**src/rtl/cobs_sample_framer_if.sv**
```systemverilog
// Valid/ready byte or word stream between the sample source, the framer and the FIFO writer.
interface cobs_sample_framer_if #(
  parameter int W = 8
);
  logic [W-1:0] tdata;
  logic         tvalid;
  logic         tready;

  modport master (output tdata, output tvalid, input tready);
  modport slave  (input tdata, input tvalid, output tready);
endinterface

```
**src/rtl/cobs_sample_framer.sv**
```systemverilog
// Packs 32-bit samples into fixed-length 0x00-delimited COBS frames; code byte 1 cycle after block close.
// Output byte/valid registered and held under m.tready=0; s.tready only while collecting with the hold empty.
module cobs_sample_framer #(
  parameter int SAMPLES_PER_FRAME = 4
) (
  input  logic                  clk,
  input  logic                  rst,
  cobs_sample_framer_if.slave   s,
  cobs_sample_framer_if.master  m
);
  typedef enum logic [1:0] {COLLECT, EMIT_CODE, EMIT_DATA, EMIT_DELIM} state_e;

  localparam logic [5:0] LAST_SMP = 6'(SAMPLES_PER_FRAME - 1);

  state_e      state_q, state_d;
  logic [31:0] hold_q, hold_d;
  logic        held_q, held_d;
  logic [1:0]  idx_q, idx_d;
  logic [7:0]  cnt_q, cnt_d;
  logic [7:0]  rd_q, rd_d;
  logic [5:0]  smp_q, smp_d;
  logic        final_q, final_d;
  logic        tail_q, tail_d;
  logic [7:0]  m_dat_q, m_dat_d;
  logic        m_vld_q, m_vld_d;
  logic [7:0]  blk_q [252];
  logic        blk_we;
  logic        post;
  logic [7:0]  cur_byte;
  logic        m_hs, s_hs;

  assign s.tready = (state_q == COLLECT) && !held_q;
  assign m.tdata  = m_dat_q;
  assign m.tvalid = m_vld_q;
  assign m_hs     = m_vld_q && m.tready;
  assign s_hs     = s.tvalid && s.tready;
  assign cur_byte = hold_q[{idx_q, 3'b000} +: 8];

  always_comb begin
    state_d = state_q;
    hold_d  = hold_q;
    held_d  = held_q;
    idx_d   = idx_q;
    cnt_d   = cnt_q;
    rd_d    = rd_q;
    smp_d   = smp_q;
    final_d = final_q;
    tail_d  = tail_q;
    blk_we  = 1'b0;
    post    = 1'b0;
    case (state_q)
      COLLECT: begin
        if (s_hs) begin
          hold_d = s.tdata;
          held_d = 1'b1;
          idx_d  = 2'd0;
        end else if (held_q) begin
          idx_d = idx_q + 2'd1;
          if (cur_byte != 8'h00) begin
            blk_we = 1'b1;
            cnt_d  = cnt_q + 8'd1;
          end else begin
            state_d = EMIT_CODE;
            final_d = 1'b0;
          end
          if (idx_q == 2'd3) begin
            held_d = 1'b0;
            if (smp_q == LAST_SMP) begin
              // A trailing zero still owes the frame a closing empty block.
              if (cur_byte != 8'h00) begin
                state_d = EMIT_CODE;
                final_d = 1'b1;
              end else begin
                tail_d = 1'b1;
              end
            end else begin
              smp_d = smp_q + 6'd1;
            end
          end
        end
      end
      EMIT_CODE: begin
        if (m_hs) begin
          if (cnt_q != 8'd0) state_d = EMIT_DATA;
          else               post    = 1'b1;
        end
      end
      EMIT_DATA: begin
        if (m_hs) begin
          if (rd_q == cnt_q - 8'd1) post = 1'b1;
          else                      rd_d = rd_q + 8'd1;
        end
      end
      EMIT_DELIM: begin
        if (m_hs) begin
          final_d = 1'b0;
          smp_d   = 6'd0;
          state_d = COLLECT;
        end
      end
      default: state_d = COLLECT;
    endcase

    if (post) begin
      cnt_d = 8'd0;
      rd_d  = 8'd0;
      if (tail_q) begin
        tail_d  = 1'b0;
        final_d = 1'b1;
        state_d = EMIT_CODE;
      end else if (final_q) begin
        state_d = EMIT_DELIM;
      end else begin
        state_d = COLLECT;
      end
    end
  end

  // Output byte follows the next state, so it only moves on a handshake or block close.
  always_comb begin
    m_vld_d = (state_d != COLLECT);
    case (state_d)
      EMIT_CODE: m_dat_d = cnt_d + 8'd1;
      EMIT_DATA: m_dat_d = blk_q[rd_d];
      default:   m_dat_d = 8'h00;
    endcase
  end

  always_ff @(posedge clk) begin
    if (rst) begin
      state_q <= COLLECT;
      hold_q  <= 32'd0;
      held_q  <= 1'b0;
      idx_q   <= 2'd0;
      cnt_q   <= 8'd0;
      rd_q    <= 8'd0;
      smp_q   <= 6'd0;
      final_q <= 1'b0;
      tail_q  <= 1'b0;
      m_dat_q <= 8'h00;
      m_vld_q <= 1'b0;
    end else begin
      state_q <= state_d;
      hold_q  <= hold_d;
      held_q  <= held_d;
      idx_q   <= idx_d;
      cnt_q   <= cnt_d;
      rd_q    <= rd_d;
      smp_q   <= smp_d;
      final_q <= final_d;
      tail_q  <= tail_d;
      m_dat_q <= m_dat_d;
      m_vld_q <= m_vld_d;
    end
  end

  always_ff @(posedge clk) begin
    if (blk_we) blk_q[cnt_q] <= cur_byte;
  end
endmodule

```
**src/flat_wrapper.sv**
```systemverilog
// flat-port wrapper written by rule: the top's interface ports become plain ports
module cobs_sample_framer_flat 
#(
  parameter int SAMPLES_PER_FRAME = 4
)
  (clk, rst, s_tdata, s_tvalid, s_tready, m_tdata, m_tvalid, m_tready);
  cobs_sample_framer_if #(.W(32)) s_i ();
  cobs_sample_framer_if #(.W(8)) m_i ();
  input  logic clk;
  input  logic rst;
  input wire logic [$bits(s_i.tdata)-1:0] s_tdata;
  input wire logic [$bits(s_i.tvalid)-1:0] s_tvalid;
  output wire logic [$bits(s_i.tready)-1:0] s_tready;
  output wire logic [$bits(m_i.tdata)-1:0] m_tdata;
  output wire logic [$bits(m_i.tvalid)-1:0] m_tvalid;
  input wire logic [$bits(m_i.tready)-1:0] m_tready;
  assign s_i.tdata = s_tdata;
  assign s_i.tvalid = s_tvalid;
  assign s_tready = s_i.tready;
  assign m_tdata = m_i.tdata;
  assign m_tvalid = m_i.tvalid;
  assign m_i.tready = m_tready;
  cobs_sample_framer #(.SAMPLES_PER_FRAME(SAMPLES_PER_FRAME)) u_core (.clk(clk), .rst(rst), .s(s_i), .m(m_i));
endmodule
```
**config.mk**
```make
export PLATFORM = asap7
export DESIGN_NAME = cobs_sample_framer_flat
export DESIGN_NICKNAME = d
export VERILOG_FILES = /design/src/rtl/cobs_sample_framer_if.sv /design/src/rtl/cobs_sample_framer.sv /design/src/flat_wrapper.sv
export SDC_FILE = /design/constraint.sdc
export NUM_CORES = 2
export LEC_CHECK = 0
export ABC_AREA = 1
export BUFFER_PORTS_ARGS = -buffer_cell BUFx2_ASAP7_75t_R
export CAP_MARGIN = 20
export CORE_MARGIN = 1
export CORE_UTILIZATION = 40
export CORNER = TC
export CTS_BUF_LIST = BUFx16f_ASAP7_75t_R
export DETAILED_ROUTE_END_ITERATION = 10
export GPL_ROUTABILITY_DRIVEN = 0
export GPL_TIMING_DRIVEN = 0
export HOLD_SLACK_MARGIN = 12.0
export SLEW_MARGIN = 25
export SYNTH_ARGS = -nofsm -noshare
export SYNTH_HDL_FRONTEND = slang
export SYNTH_SLANG_ARGS = --single-unit
```
**constraint.sdc**
```tcl
# times in ps, capacitances in fF
create_clock -name clk -period 940 [get_ports clk]
set_input_delay 188 -clock clk [delete_from_list [all_inputs] [get_ports clk]]
set_output_delay 188 -clock clk [all_outputs]
set_load 0.5 [all_outputs]
```
* Word-level counts from Yosys, hierarchy flattened
Memory sizes are Yosys's and may differ from the RTL's. Index checks and enable logic that the tools add are counted. Widths: inputs -> output; s select.
Word-level totals: memories kept 1, latch bits 0, RAM bits 2016, register bits after elaboration 70, input bits 36, memory bits (read-only) 0
Cells by class: reductions and logical operators 13, $lt $le $gt $ge 0, div/mod/pow operators 0, muxes and demuxes 63, equality and inequality tests 13, shift-type cells 1, $add $sub $neg 6, multiply operators 0, bitwise gates (word level) 0
Memory list:
- u_core.blk_q | depth 252, width 8, read ports 1, clocked after memory_dff 0, wr ports 1, RTL line cobs_sample_framer.sv:26 | logic [7:0] blk_q [252];
Operator list (number):
- $mux 8 | 9
- $shiftx 32x6->8 | 1
- $mux 1 | 30
- $mux 6 | 5
- $mux 2 | 14
- $add 8x1->8 const B | 3
- $pmux 8 s2 | 1
- $reduce_bool 8->1 | 2
- $pmux 6 s2 | 1
- $eq 2x2->1 const B | 4
- $eq 8x8->1 | 1
- $sub 8x1->8 const B | 1
- $add 6x1->6 const B | 1
- $eq 6x2->1 const B | 1
- $ne 2x2->1 const B | 3
- $pmux 2 s3 | 1
- $reduce_and 6->1 | 1
- $reduce_bool 2->1 | 3
- $eq 2x1->1 const B | 2
- $ne 2x1->1 const B | 2
- $pmux 1 s2 | 2
- $reduce_and 2->1 | 2
- $logic_and 1x1->1 | 3
- $add 2x1->2 const B | 1
- other kinds (2) | 2

* Depth between registers and ports, before layout
depth in word-level cells 12, depth in mapped cells 26

* Worst setup path after synthesis
No wires, ideal clock.
path type in2reg, start input port m_tready, end register u_core.m_dat_q[0], in the netlist u_core.m.tdata[0], setup slack 322.1 ps, buffers on the path 3, arrival time 597.6 ps, stages on the path 22, cells stage by stage INVx1 NOR2x1 AND3x1 INVx1 AO21x1 INVx1 NAND2x2 INVx3 NOR2x2 BUFx2 BUFx2 BUFx2 AO21x1 AOI21x1 OAI21x1 AOI21x1 OAI21x1 AOI21x1 OAI21x1 AOI21x1 OAI21x1 AOI21x1
Between the ends: longest elaborated chain between the ends 6, elaborated cells between the ends (all ways) 17
RTL lines:
- start, declared | RTL line flat_wrapper.sv:16 | input wire logic [$bits(m_i.tready)-1:0] m_tready;
- $logic_and 1x1->1 * | RTL line cobs_sample_framer.sv:35 | assign m_hs = m_vld_q && m.tready;
- $mux 1, or another cell as far along | RTL line cobs_sample_framer.sv:89 | if (m_hs) begin
- $pmux 1 s2, or another cell as far along | RTL line cobs_sample_framer.sv:51 | case (state_q)
- $mux 8 / $mux 2 (equally long branches) | RTL line cobs_sample_framer.sv:104 | if (post) begin
- $mem_v2 252x8, or another cell as far along
- $pmux 8 s2 * | RTL line cobs_sample_framer.sv:122 | case (state_d)
- end signal, assigned | RTL line cobs_sample_framer.sv:152 | m_dat_q <= m_dat_d;
- end, declared | RTL line cobs_sample_framer.sv:24 | logic [7:0] m_dat_q, m_dat_d;
Every way passes the cells marked *; elsewhere a longest branch is shown, timed or not. A chain may end at the register's enable or synchronous reset.

* Worst setup path in the final report
start register u_core.cnt_q[3], end register u_core.m_dat_q[7], in the netlist u_core.m.tdata[7]
Between the ends: longest elaborated chain between the ends 8, elaborated cells between the ends (all ways) 27
RTL lines:
- start, declared | RTL line cobs_sample_framer.sv:19 | logic [7:0] cnt_q, cnt_d;
- start signal, assigned | RTL line cobs_sample_framer.sv:147 | cnt_q <= cnt_d;
- $sub 8x1->8 / $add 8x1->8 (equally long branches) | RTL line cobs_sample_framer.sv:90, cobs_sample_framer.sv:61
- $eq 8x8->1 / $mux 8 (equally long branches) | RTL line cobs_sample_framer.sv:90, cobs_sample_framer.sv:59
- $mux 1, or another cell as far along | RTL line cobs_sample_framer.sv:90 | if (rd_q == cnt_q - 8'd1) post = 1'b1;
- $mux 1, or another cell as far along | RTL line cobs_sample_framer.sv:89
- $pmux 1 s2 / $mux 8 (equally long branches) | RTL line cobs_sample_framer.sv:51
- $mux 8 / $mux 2 (equally long branches) | RTL line cobs_sample_framer.sv:104
- $mem_v2 252x8, or another cell as far along
- $pmux 8 s2 * | RTL line cobs_sample_framer.sv:122
Marked as above.

==> metrics.md <==
| Metric | Value |
|---|---|
| Final worst slack | -10.7 ps |
| Dpl ws | 34.3 ps |
| Syn Nets | 12900 |
| Fill cells | 20100 |
| Combinational Power Share | 0.101 |
| Sw power | 1490 uW |
| Cells after Synth | approximately 13000 |
| RSZ-0062 raised after global routing | false |
| M4 routed WL | 19600 um |
| Reg clk slew, reported paths | roughly 19 ps |
| Status | finished, violations left |
| CTS max path bufs | 4 |
| Synth top area share | 0.389 |
| P&R area growth vs syn | 4.57% |
| Final Max Slew Viols | 0 |
| Seq/Total Area, Yosys | 0.389 |
| Commonest non-fill, non-tap cell in the layout | AO21x1 |
| Clock sink count | around 2100 |
| Reg power frac | 0.513 |
| Commonest cells after routing, fill and taps aside | AO21x1, NOR2x1, DFFHQNx1 |
| Global Route Usage Sum | 0.236 |
| Post-Syn Area | about 0.0016 sq mm |
| Die area | 0.00416 sq mm |
| WL M2 | between 20000 and 25000 um |
| Peak supply drop | 2.14 mV |
| PwrDens | approximately 3200 mW/mm^2 |
| Total Wirelength | between 80000 and 90000 um |
| Synth unique cells | 36 |
| Synth top area cells | DFFHQNx1, AO21x1, NOR2x1 |
| CP Capture Type | flip-flop |
| Vias | roughly 140k |
| # Max-Cap Violations | 0 |
| Rel. slew slack | 0.239 |
| Worst EP arrival | roughly 1100 ps |
| Total global routing overflow | 0 |
| Final ANT Viol Nets | 0 |
| Share of cells above drive strength 1 | 0.123 |
| Yosys top cell by area | DFFHQNx1 |
| Vias in the first global route | between 100k and 150k |
| IO Pins | 46 |
| # setup viols final | 2 |
| Root Buffer | BUFx16f |
| Row Count | around 230 |
| Worst Setup Start Kind | flip-flop |
| Worst Path Max Fanout | 10 |
| Final min period | ~950 ps |
| Die width | around 65 um |
| FFs w/ async S/R, synth | 0 |
| FF+latch count, synth | about 2100 |
| Largest net degree at the start of global routing | 24 |
| Mean Syn Cell Area | ~0.12 sq um |
| Post_cts resized | 0 |
| Insertion delay to the later sink of the worst-skew pair | 127 ps |
| Wire per inst | 6.27 um |
| Failing checks | negative setup slack |
| Setup TNS | -12.1 ps |
| Core ar. | slightly below 0.004 sq mm |
| Initial DRC count | between 3000 and 4000 |
| Crit Path Category | reg -> reg |
| Sw Share | 0.285 |
| Vias/cell | 10.3 |
| Synth Warn # | 1 |
| R2R cell count | 23 |
| Fin crit share | 1.01 |
| Predominant post-synthesis flop cell | DFFHQNx1 |
| Hold_buf cts | 0 |
| Num CTS Buffers | 120 |
| Max Freq | roughly 1100 MHz |
| Final nets | between 10000 and 15000 |
| Post-CTS Setup Repair Bufs | 0 |
| Antenna Cells | 0 |
| DP Wirelength | approximately 59000 um |
| M3 routed WL | between 30000 and 40000 um |
| I/O Buffers | 44 |
| Hold path depth | 1 |
| Die height | roughly 65 um |
| First drt pass iteration count | 6 |
| Hold Vio Cnt, Final | 0 |
| Number of remaining DRC errors | 0 |
| CTS tree | done |
| Cell Int Power | 3740 uW |
| Fin Clk Skew | between 15 and 20 ps |
| Clk pwr share | 0.386 |
| Leakage power | 1.69 uW |
| Slew @ Worst Pin | 244 ps |
| Initial Util | 0.401 |
| First-pass GRT wire length | about 100000 um |
| Required @ worst endpoint | about 1100 ps |
| HP Class | reg -> reg |
| CTS H-tree lvls | 3 |
[cell families (layout without fill, tap and decap cells)]
logic type | after synthesis | in the layout | synth area share
buffers and inverters | 2149 | 2409 | 0.0834
AOI/OAI and AO/OA | 4705 | 4705 | 0.308
xor gates and xnor gates | 12 | 12 | 0.00123
and+or+nand+nor | 3866 | 3866 | 0.218
DFF | 2086 | 2086 | 0.389
[power groups by stage]
stage | combinational (uW) | sequential [uW] | clock (uW)
after floorplan | 310 | 2780 | 0
after global placement | 490 | 2780 | 0
after detailed placement | 489 | 2780 | 0
after CTS | 490 | 2690 | 1960
after global routing | 508 | 2680 | 2040
final | 530 | 2680 | 2020
[path summary, 6_finish.rpt]
| kind | to | from | slack, ps |
|---|---|---|---|
| setup / recovery | u_core.m.tdata[7] | u_core.cnt_q[3] | -11 |
| hold / removal | u_core.blk_q[112][6] | u_core.blk_q[112][6] | 58 |
| setup reg to reg | u_core.m.tdata[7] | u_core.cnt_q[3] | -11 |
| hold reg to reg | u_core.blk_q[112][6] | u_core.blk_q[112][6] | 58 |
[layer usage]
metal,up-vias,global-route usage,share of wire
M7,-,0,0.00034
M3,18000,0.409,0.40
M4,4275,0.203,0.23
M5,759,0.123,0.091
M1,41900,-,-
M2,77000,0.438,0.27
M6,33,0.0104,0.012
[worst max-delay path, cell delays in order (launching register included)]
cell	delay, ps
DFFHQNx1	50
BUFx2	33
NAND2x1	29
NOR2x2	28
BUFx2	76
AND2x2	42
INVx1	10
AO21x1	21
INVx1	14
NAND2x2	20
INVx3	35
NOR2x2	35
NAND2x1	49
BUFx2	87
BUFx2	95
AOI21x1	28
OAI21x1	21
AOI21x1	24
OAI21x1	42
NOR2x1	22
OAI21x1	18
AOI21x1	26
OAI21x1	40
AOI21x1	21
[cell type report]
class                           instances  area (sq um)  share of cell area
Sequential cell                      2086           608               0.372
Buffer                               1072          83.2              0.0509
Timing Repair Buffer                   47          3.76             0.00230
Inverter                             1077          47.3              0.0289
Multi-Input combinational cell       8583           825               0.504
Tap cell                              695          20.3              0.0124
Clock inverter                         86          6.71             0.00410
Clock buffer                          127          40.7              0.0249
[metrics by stage]
step / hold WS, ps / power (uW) / utilization / cell area (sq um) / instances
after floorplan: 53.2 / 3090 / - / 1560 / 12800
after global placement: 57.2 / 3270 / 0.407 / 1590 / 13600
after detailed placement: 57.2 / 3270 / 0.407 / 1590 / 13600
after CTS: 57.2 / 5150 / 0.420 / 1640 / 13800
after global routing: 59.0 / 5230 / 0.420 / 1640 / 13800
final: 58.2 / 5230 / 0.420 / 1640 / 13800
[registers in the layout, summed over array words and instances (netlist names), 2 cells and up]
signal,cells
u_core.rd_q,8
u_core.m.tdata,8
u_core.blk_q,2016
u_core.smp_q,6
u_core.hold_q,32
u_core.state_q,2
u_core.idx_q,2
u_core.cnt_q,8
[synth_stat cells (all sizes together), types with 2 or more instances]
master  instances
NAND2        1080
OR2             8
AOI21        1130
XOR2           10
AO32            2
OAI21         884
AOI211         78
DFFHQN       2086
BUF          1072
OA211          36
NOR2         2375
NOR3           17
AND2           69
AO21         2417
NAND3          10
AND4            3
OR3           151
AOI221         11
OA21          144
INV          1077
XNOR2           2
AND3          153
Note: power is estimated with default switching activity, not from simulation.
